File: src/rtl/shift_register_seq.sv
// Transmit sequencer for an 8-bit universal shift register: it accepts a word,
// parallel-loads it into the register, then shifts it out as a paced serial stream.
module shift_register_seq #(
   parameter int   WIDTH      = 8,
   parameter int   BIT_CYCLES = 1,
   parameter logic FILL       = 1'b1
) (
   input  logic             clk,
   input  logic             reset,
   input  logic [WIDTH-1:0] in_data,
   input  logic             in_valid,
   output logic             in_ready,
   input  logic             msb_first,
   input  logic             abort,
   input  logic [WIDTH-1:0] sr_o,
   output logic [WIDTH-1:0] sr_i,
   output logic [1:0]       sr_s,
   output logic             sr_r,
   output logic             ser_out,
   output logic             ser_valid,
   output logic             busy,
   output logic             done
);

   // state  | meaning
   // S_IDLE | waiting for a word, in_ready high
   // S_LOAD | one cycle of parallel load into the register
   // S_BIT  | presenting bits, shifting on the last pace cycle of each bit
   // S_DONE | one-cycle completion pulse
   typedef enum logic [1:0] {S_IDLE, S_LOAD, S_BIT, S_DONE} state_t;

   localparam int PW = (BIT_CYCLES > 1) ? $clog2(BIT_CYCLES) : 1;
   localparam int BW = $clog2(WIDTH + 1);

   state_t           state_q, state_d;
   logic [WIDTH-1:0] data_q, data_d;
   logic             dir_q, dir_d;
   logic [PW-1:0]    pace_q, pace_d;
   logic [BW-1:0]    bit_q, bit_d;
   logic             last_pace;
   logic             unused_sr;

   assign last_pace = (pace_q == PW'(BIT_CYCLES - 1));

   always_ff @(posedge clk) begin
      if (!reset) begin
         state_q <= S_IDLE;
         data_q  <= '0;
         dir_q   <= 1'b0;
         pace_q  <= '0;
         bit_q   <= '0;
      end else begin
         state_q <= state_d;
         data_q  <= data_d;
         dir_q   <= dir_d;
         pace_q  <= pace_d;
         bit_q   <= bit_d;
      end
   end

   always_comb begin
      state_d = state_q;
      data_d  = data_q;
      dir_d   = dir_q;
      pace_d  = pace_q;
      bit_d   = bit_q;
      sr_s    = 2'b00;
      case (state_q)
         S_IDLE: begin
            if (in_valid) begin
               state_d = S_LOAD;
               data_d  = in_data;
               dir_d   = msb_first;
               pace_d  = '0;
               bit_d   = '0;
            end
         end
         S_LOAD: begin
            if (abort) begin
               state_d = S_IDLE;
            end else begin
               sr_s    = 2'b11;
               state_d = S_BIT;
            end
         end
         S_BIT: begin
            // abort also beats the shift on the final bit, so no done is issued
            if (abort) begin
               state_d = S_IDLE;
            end else if (last_pace) begin
               sr_s   = dir_q ? 2'b10 : 2'b01;
               pace_d = '0;
               bit_d  = bit_q + 1'b1;
               if (bit_q == BW'(WIDTH - 1)) begin
                  state_d = S_DONE;
               end
            end else begin
               pace_d = pace_q + 1'b1;
            end
         end
         S_DONE: begin
            state_d = S_IDLE;
         end
         default: begin
            state_d = S_IDLE;
         end
      endcase
   end

   assign in_ready  = (state_q == S_IDLE);
   assign busy      = (state_q != S_IDLE);
   assign done      = (state_q == S_DONE);
   assign ser_valid = (state_q == S_BIT);
   assign ser_out   = dir_q ? sr_o[WIDTH-1] : sr_o[0];
   assign sr_i      = data_q;
   assign sr_r      = FILL;
   assign unused_sr = ^sr_o[WIDTH-2:1];

endmodule

File: config.mk
export PLATFORM = ihp-sg13g2
export DESIGN_NAME = shift_register_seq
export DESIGN_NICKNAME = d
export VERILOG_FILES = /design/src/rtl/shift_register_seq.sv
export SDC_FILE = /design/constraint.sdc
export NUM_CORES = 1
export LEC_CHECK = 0
export BUFFER_PORTS_ARGS = -buffer_cell sg13g2_buf_4
export CELL_PAD_IN_SITES_DETAIL_PLACEMENT = 2
export CELL_PAD_IN_SITES_GLOBAL_PLACEMENT = 2
export CORE_MARGIN = 24
export CORE_UTILIZATION = 30
export DETAILED_ROUTE_END_ITERATION = 10
export PLACE_DENSITY = 0.81
export SLEW_MARGIN = 20
export SYNTH_ARGS = -nofsm -noshare
export SYNTH_HDL_FRONTEND = slang
export SYNTH_SLANG_ARGS = --single-unit
File: constraint.sdc
create_clock -name clk -period 1.11 [get_ports clk]
set_clock_uncertainty 0.2 [all_clocks]
set_input_delay 0.222 -clock clk [delete_from_list [all_inputs] [get_ports clk]]
set_output_delay 0.222 -clock clk [all_outputs]
set_load 0.005 [all_outputs]
* Yosys cells after proc, flatten, opt, wreduce, memory -nomap -nowiden
Index checks and enable logic that the tools add are counted.
** Word-level totals
- Memory bits (read-only) :: 0
- Bits in latches :: 0
- RAM bits :: 0
- Bits in registers :: 16
- Memories kept :: 0
- Output and inout bits :: 16
** Cells by class
- Magnitude comparators :: 0
- Add/sub/neg operators :: 2
- Shifts and indexed selects :: 0
- Multipliers :: 0
- Bitwise gates (word level) :: 0
- Reduce and logical (&&, ||, !) cells :: 7
- Muxes and demuxes :: 20
- Equal/unequal tests :: 9
- Divide/modulo/power cells :: 0
** Operators with widths (count)
- $mux 2 :: 9
- $mux 4 :: 3
- $pmux 2 s4 :: 1
- $pmux 4 s2 :: 1
- $ne 2x2->1 const B :: 3
- $reduce_and 3->1 :: 2
- $add 4x1->4 const B :: 1
- $eq 2x2->1 const B :: 2
- $eq 4x3->1 const B :: 1
- $mux 1 :: 4
- $pmux 2 s2 :: 1
- $reduce_and 4->1 :: 1
- $reduce_bool 2->1 :: 2
- $ne 3x2->1 const B :: 1
- $ne 3x3->1 const B :: 1
- $eq 2x1->1 const B :: 1
- $logic_not 2->1 :: 1
- $pmux 1 s2 :: 1
- $reduce_and 2->1 :: 1
- $add 1x1->1 const B :: 1

* Logic depth before layout (Yosys ltp)
Gate-level depths: netlist of the first run.
- Depth in word-level cells :: 5
- Depth in mapped cells :: 5
- Mapped depth without buffers :: 4

* Least setup slack after synthesis of the first run
No wires, ideal clock.
- Path kind :: reg-to-reg
- Start point :: register state_q[1]
- End point :: register dir_q
- Buffers on the path :: 1
- Arrival :: 0.685 ns
- Stages on the path, launching flop included :: 6
- Setup slack :: 0.108 ns
- Cell sequence :: dfrbpq_1 nor2_2 nand2_2 buf_8 mux2_1 and2_1
** Between the ends
- Cells in the longest elaborated chain, start to end :: 2
** Ends and longest elaborated chain
- start: declaration :: line 35 : state_t state_q, state_d;
- start signal: assignment :: line 53 : state_q <= state_d;
- $logic_not 2->1
- net in_ready :: line 12 : output logic in_ready,
- $reduce_and 2->1 (no line)
- end signal: assignment :: line 55 : dir_q <= dir_d;
- end: declaration :: line 37 : logic dir_q, dir_d;
The timed path passes the listed nets, and every way through them passes these cells.
A chain may end at the register's enable or synchronous reset.

* Worst setup path in the final report of the first run
- Start point :: register state_q[0]
- End point :: output port busy
** Between the ends
- Cells in the longest elaborated chain, start to end :: 1
** Ends and longest elaborated chain
- $reduce_bool 2->1 :: line 111 : assign busy = (state_q != S_IDLE);
- end: declaration :: line 21 : output logic busy,
Every way passes these cells.

==> results of run 1 <==
-- where the power goes --
part           switching, W  internal (W)
combinational     0.0000828      0.000157
sequential        0.0000133      0.000766
clock              0.000135     0.0000919
-- worst min path at each step --
stage / startpoint / to / slack, ps / cells past startpoint
after floorplan: bit_q[3] / bit_q[3] / 90 / 2
after global placement: bit_q[3] / bit_q[3] / 100 / 2
after detailed placement: bit_q[1] / bit_q[1] / 110 / 2
after CTS: in_valid / state_q[0] / 60 / 3
after global routing: in_valid / state_q[0] / 40 / 3
final: in_valid / state_q[0] / 70 / 3
-- worst max-delay path: stages, from the launching register on --
cell and delay, ps:
sg13g2_dfrbpq_2 200, sg13g2_buf_1 70, sg13g2_buf_2 90, sg13g2_nor2_2 110
sg13g2_inv_1 90, sg13g2_buf_4 90
-- state kept, by name, summed over array words and instances (netlist names) --
name and cells:
sr_i 8, bit_q 4, dir_q 1, state_q 2
-- routing by layer --
metal / track usage, % / wire length, um / up-vias
Metal5: 0 / 0 / -
Metal4: 0 / 40 / 0
Metal3: 6.63 / 1600 / 10
Metal1: - / - / 380
Metal2: 9.86 / 2090 / 316
-- kinds of logic (layout without fill, tap and decap cells) --
family | count (synthesis) | after routing
AOI/OAI and AO/OA | 9 | 9
other | 1 | 16
DFF | 15 | 15
and+or+nand+nor | 35 | 35
buffers and inverters | 8 | 55
muxes | 10 | 10
xor gates and xnor gates | 1 | 1
-- per-stage QoR --
step / hold WS [ps] / setup TNS [ps]
global placement: 102 / 0
finish: 66.2 / -1860
floorplan: 85.8 / 0
global route: 44.5 / -3050
detailed placement: 113 / 0
CTS: 60.2 / -338
-- repair_timing --
item                                    4_1_cts  5_1_grt
hold buffers                                  1        0
resized for setup                             3       15
pin swaps                                     3        4
hold endpoints to repair                      1        0
setup buffers                                 3        4
endpoints found under the setup margin        4       19
-- layout by cell type, fill, tap and decap left out, drive strengths merged --
master       Yosys  routed
and3             1       1
xnor2            1       1
nor2             3       3
o21ai            4       4
tiehi            1      16
nor3             5       5
nand3            1       1
dfrbpq          15      15
nand2            6       6
inv              5       6
nor2b            1       1
a21oi            4       4
dlygate4sd3      0       1
a21o             1       1
buf              3      48
nand4            1       1
and2            11      11
nand2b           6       6
mux2            10      10
-- area by class of cell --
| type | instances | share of cell area [%] |
|---|---|---|
| clock buffer | 5 | 2.05 |
| sequential | 15 | 33.4 |
| timing repair buffer | 44 | 29.1 |
| tie | 16 | 5.25 |
| clock inverter | 1 | 0.246 |
| inverter | 5 | 1.23 |
| multi-input combinational | 55 | 28.7 |
==> impl_summary.txt, run 1 <==
----------------------------------------------------
[Logic synthesis]
  Most used flip-flop cell after synthesis ... sg13g2_dfrbpq_1
  Most used standard cell by instance count after synthesis ... sg13g2_dfrbpq_1
  Share of synthesized area spent on multiplexers ... 12.9%
  Commonest cells post-synth ... 15 x sg13g2_dfrbpq_1, 11 x sg13g2_and2_1, 9 x sg13g2_mux2_1
  Flop and latch count out of synthesis ... 15
  Post-Syn Area ... 1420 um^2
  Main combinational cell family by area after synthesis ... simple AND/OR/NAND/NOR gates
  Unique masters post-synth ... 24
  Number of cells produced by synthesis ... 79
  Per-instance average area after synthesis ... 17.9 um^2
  YS warnings ... 1
  Synth area leader ... sg13g2_dfrbpq_1
  Sequential element share of the synthesized area ... 51.9%
  Compound-Gate Fraction of Synth Area ... 6.02%
  Cell types with the largest area share after synthesis ... sg13g2_dfrbpq_1 52%, sg13g2_mux2_1 12%, sg13g2_and2_1 7.0%
  Simple-gate portion of the synthesized area ... 23.0%
  Area share of the leading cell type in the synthesized netlist ... 51.9%
  Parity-gate share of the synthesized area counting xor and xnor cells ... 1.02%

[Floorplanning]
  Die outline height ... 117 um
  Num ports ... 37
  Std-Cell Rows ... 17
  Placeable Area ... 4410 um^2
  Tap cell count ... 0
  Chip Width ... 117 um
  Floorplan die area ... 13600 um^2
  Starting utilization of the core area ... 32.1%

[Cells and area]
  Cell area after layout ... 2210 um^2
  Layout overhead on the synthesized area ... 56.0%
  Area of the multi-input gates ... 633 um^2
  Post-route core utilization ... 50.1%
  Total number of nets in the final design ... 163
  Area taken by flip-flops and latches ... 738 um^2
  Number of inserted filler cells in the final layout ... 292
  Number of standard cells in the final layout excluding fillers ... 141
  Fraction of final layout cells with drive strength greater than 1 ... 38.3%
  Number of diodes ... 0

[Worst setup path]
  Worst reg2reg startpoint ... state_q[0]
  Worst setup path category ... reg -> out
  Data required, critical path ... 690 ps
  Type of destination of the critical path ... output port
  Reg2Reg Depth ... 7
  Worst Setup Start Kind ... flop
  Worst Path Max Fanout ... 3
  Worst setup path start ... state_q[0]
  R2r setup slk ... -140 ps
  Data arrival time of the critical path ... 850 ps
  R2R Path End ... sr_i[4]
  End point of the critical path ... busy

[Timing]
  Max Freq ... 0.784 GHz
  Hold Vio Cnt, Final ... 0
  Slew at the pin closest to its max-slew limit ... 118 ps
  Min Tclk post-route ... 1280 ps
  Relative max-transition margin ... 95.3%
  Max-slew violation count ... 0
  Pins over their fanout limit ... 0
  Final worst slack ... -166 ps
  RSZ-0062 raised after global routing ... true
  Count of endpoints failing setup in the final report ... 18
  Final period utilization ... 115%

[Placement]
  Placed cell count ... 128
  Post-Place Cell Area ... 1990 um^2
  Count of buffers inserted at the top-level ports ... 29
  Routability-driven placement congestion ratio ... 0.513
  HPWL after detailed placement ... 2830 um
  Setup slack at placement ... 22.2 ps

[Routing]
  Via count ... 706
  Avg WL per Cell ... 26.5 um
  Overall routed net length ... 3730 um
  Via density per instance ... 5.01
  Antenna-violating nets left ... 0
  Number of iterations in the first detailed-routing pass ... 4
  Drt first-iter violations ... 34
  Final routed DRC violation total ... 0

[Power and ir drop]
  Static leakage ... 150 nW
  Power per standard cell area ... 564 nW/um^2
  Peak ir drop on the vdd network ... 0.0146 V
  Total power draw ... 0.00125 W

[Clock tree]
  Total clock sinks ... 15
  Clock tree from TritonCTS ... built
  Clock Path Buffers ... 2
  Latest clock arrival within the worst-skew pair ... 200 ps
  Clock Tree Root ... sg13g2_buf_2
  Max H-tree Level ... 2
  Register clock-pin slew on the reported worst setup and hold paths ... 60 ps
  Number of buffers inserted during clock tree synthesis ... 5

[Worst hold path]
  Hold WC Path Type ... in -> reg

[Global routing]
  Number of global-route vias before repair ... 805
  Maximum number of pins on one net before global-route repair ... 9
  GRT overflow ... 0
  Antenna violations before repair ... 0
  Global-route wire length before repair ... 5730 um
  Aggregate global-route resource usage ... 4.03%

[Run status]
  Violations in the final reports ... negative setup slack
  Run status ... finished with violations

[Flow run]
  Maximum capacitance violations ... 0

----------------------------------------------------
(Power assumes the default switching activity.)
==> run 2: changes to the inputs <==
BUFFER_PORTS_ARGS = not set   (was -buffer_cell sg13g2_buf_4)
CORE_UTILIZATION = 35   (was 30)
DONT_BUFFER_PORTS = 1   (was not set)
PLACE_DENSITY = 0.75   (was 0.81)
==> impl_summary.txt, run 2 (same netlist as run 1, synthesis figures left out) <==
----------------------------------------------------
[Run status]
  Run status ... finished with violations
  Violations in the final reports ... negative setup slack

[Clock tree]
  Register clock-pin slew on the reported worst setup and hold paths ... 60 ps
  Clock Path Buffers ... 2
  Latest clock arrival within the worst-skew pair ... 190 ps
  Number of buffers inserted during clock tree synthesis ... 5
  Max H-tree Level ... 2
  Clock Tree Root ... sg13g2_buf_2
  Clock tree from TritonCTS ... built
  Total clock sinks ... 15

[Cells and area]
  Cell area after layout ... 1790 um^2
  Number of standard cells in the final layout excluding fillers ... 115
  Fraction of final layout cells with drive strength greater than 1 ... 23.5%
  Most common library cell in the layout ignoring fill and taps ... sg13g2_tiehi
  Total number of nets in the final design ... 137
  Commonest cells after routing, fill and taps aside ... 16 x sg13g2_tiehi, 13 x sg13g2_dfrbpq_1, 11 x sg13g2_and2_1
  Flip-flop count of the largest register after layout ... 8
  Number of diodes ... 0
  Layout overhead on the synthesized area ... 26.1%
  Number of inserted filler cells in the final layout ... 255

[Worst setup path]
  Worst Path Max Fanout ... 3
  Worst setup path category ... reg -> out
  Type of destination of the critical path ... output port
  Data arrival time of the critical path ... 810 ps
  Highest cell delay on the worst timing path ... 210 ps
  Slowest library cell on the worst path ... sg13g2_dfrbpq_2
  Worst Setup Start Kind ... flop
  Data required, critical path ... 690 ps
  Worst-path cell chain ... nand2b_2 -> buf_1 -> inv_2 -> nand2_2 -> a21oi_2

[Timing]
  Relative max-transition margin ... 93.3%
  Final worst slack ... -118 ps
  Setup TNS Final ... -575 ps
  Final period utilization ... 111%
  Max-slew violation count ... 0
  Min Tclk post-route ... 1230 ps
  Hold Vio Cnt, Final ... 0
  RSZ-0062 raised after global routing ... true
  Pins over their fanout limit ... 0
  Max Freq ... 0.814 GHz
  Slew at the pin closest to its max-slew limit ... 168 ps
  Count of endpoints failing setup in the final report ... 15

[Floorplanning]
  Starting utilization of the core area ... 37.0%
  Placeable Area ... 3830 um^2
  Num ports ... 37
  Tap cell count ... 0
  Std-Cell Rows ... 16
  Die outline height ... 112 um
  Chip Width ... 112 um
  Floorplan die area ... 12500 um^2

[Placement]
  Placed cell count ... 96
  HPWL after detailed placement ... 2440 um
  Routability-driven placement congestion ratio ... 0.481
  Post-Place Cell Area ... 1540 um^2
  Count of buffers inserted at the top-level ports ... 0

[Routing]
  Detailed-routed wire length on Metal3 ... 1280 um
  Antenna-violating nets left ... 0
  Via count ... 635
  Via density per instance ... 5.52
  Overall routed net length ... 3510 um
  Metal2 wire length ... 2220 um
  Final routed DRC violation total ... 0
  Number of iterations in the first detailed-routing pass ... 4
  Drt first-iter violations ... 32
  Routed length on Metal4 ... 7 um
  Avg WL per Cell ... 30.5 um

[Worst hold path]
  Hold WC Path Type ... in -> reg

[Power and ir drop]
  Static leakage ... 133 nW
  Gate power share ... 13.9%
  Switching power as a share of total power ... 18.5%
  Clock share of power ... 19.2%
  Peak ir drop on the vdd network ... 0.00858 V
  Switch Pwr ... 0.000216 W
  Flop pwr share ... 67.0%
  Power per standard cell area ... 653 nW/um^2
  Cell internal pwr ... 0.000951 W

[Global routing]
  Aggregate global-route resource usage ... 4.24%
  GRT overflow ... 0
  Global-route wire length before repair ... 5350 um
  Number of global-route vias before repair ... 716
  Antenna violations before repair ... 0
  Maximum number of pins on one net before global-route repair ... 16

[Flow run]
  Maximum capacitance violations ... 0

----------------------------------------------------
[run 2: cell count changes in the layout (fill, tap and decap cells not counted)]
cell	change
sg13g2_buf_8	-4
sg13g2_nand2_1	-1
sg13g2_nand2_2	+1
sg13g2_buf_4	-27
sg13g2_nand2b_1	+1
sg13g2_nand2b_2	-1
sg13g2_inv_2	+1
sg13g2_inv_1	-2
sg13g2_buf_1	+1
sg13g2_inv_4	+1
sg13g2_buf_2	+2
sg13g2_dlygate4sd3_1	+2
[run 2: layout make-up]
class                   instances  area, um^2  share of cell area [%]
inverters                       5        34.5                    1.93
tie cells                      16         116                    6.50
repair buffers                 18         216                    12.1
clock inverters                 1        5.44                   0.305
flip-flops and latches         15         738                    41.3
multi-input cells              55         631                    35.3
clock buffers                   5        45.4                    2.54
[run 2: critical path, delay by kind of cell, from the launching register on]
kind                   cells  cell delay, ps
DFF                        1             210
and+or+nand+nor            2             180
buffers and inverters      2             140
AOI/OAI and AO/OA          1              90
[run 2: routing by layer]
metal | vias to the layer above | GRT usage (%) | share of wire [%]
Metal5 | - | 0 | 0
Metal2 | 301 | 11.9 | 63
Metal3 | 5 | 5.85 | 37
Metal1 | 329 | - | -
Metal4 | 0 | 0 | 0.20
[run 2: power groups by stage]
| stage | logic, W | clock network, W | registers [W] |
|---|---|---|---|
| after floorplan | 0.0000917 | 0 | 0.000786 |
| after CTS | 0.000152 | 0.000230 | 0.000783 |
| after global routing | 0.000177 | 0.000259 | 0.000784 |
| after detailed placement | 0.000112 | 0 | 0.000792 |
| after global placement | 0.000108 | 0 | 0.000791 |
| final | 0.000162 | 0.000224 | 0.000782 |
[run 2: path summary, 6_finish.rpt]
kind	cells after the start	to	slack, ps	startpoint
max	5	sr_s[1]	-120	state_q[0]
min	3	bit_q[3]	20	abort
max reg2reg	6	bit_q[3]	-80	state_q[0]
min reg2reg	2	bit_q[1]	130	bit_q[1]
[run 2: metrics by stage]
stage / worst slack, ps / total power (W) / hold WS (ps) / util [%]
2_1_floorplan: 108 / 0.000878 / 85.8 / -
3_3_place_gp: 43.7 / 0.000899 / 106 / 40.2
3_5_place_dp: 24.2 / 0.000904 / 120 / 40.2
4_1_cts: -79.0 / 0.00117 / 1.17 / 45.3
5_1_grt: -179 / 0.00122 / 10.6 / 46.6
6_report: -118 / 0.00117 / 22.7 / 46.6
[run 2: repair_timing]
item                                    4_1_cts  5_1_grt
setup buffers                                 6        3
gates resized for setup                      10        9
pin swaps                                     9        4
endpoints found under the setup margin        6       17
hold buffers                                  3        0
hold endpoints to repair                     15        0
==> run 3: changes to the inputs <==
CORE_AREA = 24 24 87 90   (was not set)
CORE_MARGIN = not set   (was 24)
CORE_UTILIZATION = not set   (was 35)
DIE_AREA = 0 0 111 114   (was not set)
PLACE_DENSITY = 0.77   (was 0.75)
==> impl_summary.txt, run 3 (same netlist as run 1, synthesis figures left out) <==
----------------------------------------------------
[Timing]
  Count of endpoints failing setup in the final report ... 17
  Fin Hold WS ... 4.76 ps
  Pins over their fanout limit ... 0
  Setup TNS Final ... -677 ps
  Slew at the pin closest to its max-slew limit ... 168 ps
  Max-slew violation count ... 0
  Relative max-transition margin ... 93.3%
  Hold Vio Cnt, Final ... 0
  Max Freq ... 0.816 GHz
  Final period utilization ... 110%
  RSZ-0062 raised after global routing ... true
  Final worst slack ... -116 ps
  Min Tclk post-route ... 1230 ps

[Cells and area]
  Commonest cells after routing, fill and taps aside ... 16 x sg13g2_tiehi, 13 x sg13g2_dfrbpq_1, 12 x sg13g2_buf_2
  Total number of nets in the final design ... 142
  Fraction of final layout cells with drive strength greater than 1 ... 25.8%
  Flip-flop count of the largest register after layout ... 8
  Most common library cell in the layout ignoring fill and taps ... sg13g2_tiehi
  Layout overhead on the synthesized area ... 30.7%
  Post-route core utilization ... 48.7%
  Number of diodes ... 0

[Routing]
  Final routed DRC violation total ... 0
  Via density per instance ... 5.36
  Avg WL per Cell ... 30.1 um
  Overall routed net length ... 3610 um
  Number of iterations in the first detailed-routing pass ... 4
  Via count ... 643
  Antenna-violating nets left ... 0
  Drt first-iter violations ... 48

[Power and ir drop]
  Peak ir drop on the vdd network ... 0.00475 V
  Switching power as a share of total power ... 18.4%
  Switch Pwr ... 0.000216 W
  Static leakage ... 128 nW
  Flop pwr share ... 66.6%
  Power per standard cell area ... 634 nW/um^2
  Total power draw ... 0.00117 W
  Clock share of power ... 18.7%
  Gate power share ... 14.6%
  Cell internal pwr ... 0.000958 W

[Worst hold path]
  Hold WC Path Type ... in -> reg
  Hold Path Depth ... 2

[Floorplanning]
  Chip Width ... 111 um
  Die outline height ... 114 um
  Floorplan die area ... 12700 um^2
  Starting utilization of the core area ... 37.3%
  Tap cell count ... 0
  Std-Cell Rows ... 16
  Placeable Area ... 3800 um^2
  Num ports ... 37

[Placement]
  HPWL after detailed placement ... 2410 um
  Setup slack at placement ... -0.0981 ps
  Count of buffers inserted at the top-level ports ... 0
  Routability-driven placement congestion ratio ... 0.499

[Global routing]
  Maximum number of pins on one net before global-route repair ... 16
  Global-route wire length before repair ... 5050 um
  Aggregate global-route resource usage ... 3.99%
  Number of global-route vias before repair ... 698
  GRT overflow ... 0
  Antenna violations before repair ... 0

[Worst setup path]
  Data required, critical path ... 690 ps
  Cell type group with the largest total delay on the critical path ... simple AND/OR/NAND/NOR gates
  Highest cell delay on the worst timing path ... 210 ps
  Type of destination of the critical path ... output port
  Count of cell instances traversed by the critical path ... 3
  Worst setup path category ... reg -> out
  Reg2Reg Depth ... 7
  Worst-path cell chain ... nand2b_2 -> o21ai_1 -> nor2b_2
  Worst Setup Start Kind ... flop
  Worst path buffer plus inverter count ... 0
  Slowest library cell on the worst path ... sg13g2_dfrbpq_2
  Data arrival time of the critical path ... 800 ps
  Worst Path Max Fanout ... 3

[Clock tree]
  Clock Tree Root ... sg13g2_buf_2
  Clock Path Buffers ... 2
  Clock tree from TritonCTS ... built
  Number of buffers inserted during clock tree synthesis ... 5
  Max H-tree Level ... 2
  Register clock-pin slew on the reported worst setup and hold paths ... 50 ps
  Latest clock arrival within the worst-skew pair ... 190 ps
  Total clock sinks ... 15

[Run status]
  Violations in the final reports ... negative setup slack
  Run status ... finished with violations

[Flow run]
  Maximum capacitance violations ... 0

----------------------------------------------------
run 3: layout make-up:
| class | instances | area, um^2 |
|---|---|---|
| Tie cell | 16 | 116 |
| Clock buffer | 5 | 45.4 |
| Clock inverter | 1 | 5.44 |
| Sequential cell | 15 | 738 |
| Inverter | 5 | 30.8 |
| Fill cell | 252 | 1950 |
| Multi-Input combinational cell | 55 | 646 |
| Timing Repair Buffer | 23 | 270 |
run 3: what timing repair did:
action | CTS | global route
setup buffers | 11 | 6
gates resized for setup | 8 | 13
hold buffers | 3 | 0
hold endpoints to repair | 15 | 0
setup endpoints to repair | 8 | 19
pin swaps | 3 | 4
run 3: per-layer routing:
metal | share of wire, % | up-vias | global-route usage (%) | wire [um]
Metal2 | 60 | 293 | 11.0 | 2180
Metal1 | - | 338 | - | -
Metal3 | 38 | 12 | 5.60 | 1370
Metal4 | 1.8 | 0 | 0.154 | 64
Metal5 | 0 | - | 0 | 0
run 3: worst paths after layout:
path	startpoint	to	slack, ps
max reg2reg	state_q[0]	bit_q[3]	-100
min reg2reg	bit_q[3]	bit_q[3]	140
max	state_q[0]	sr_s[0]	-120
min	abort	bit_q[0]	5
run 3: through the flow:
step           cell area, um^2  std cells
2_1_floorplan             1530         94
3_3_place_gp              1550         96
3_5_place_dp              1550         96
4_1_cts                   1760        116
5_1_grt                   1850        120
6_report                  1850        120
run 3: power by group through the flow:
| stage | combinational (W) | clock [W] | sequential (W) |
|---|---|---|---|
| after floorplan | 0.0000917 | 0 | 0.000786 |
| after global placement | 0.000110 | 0 | 0.000792 |
| after detailed placement | 0.000114 | 0 | 0.000793 |
| after CTS | 0.000152 | 0.000230 | 0.000784 |
| after global routing | 0.000189 | 0.000258 | 0.000784 |
| final | 0.000172 | 0.000220 | 0.000783 |
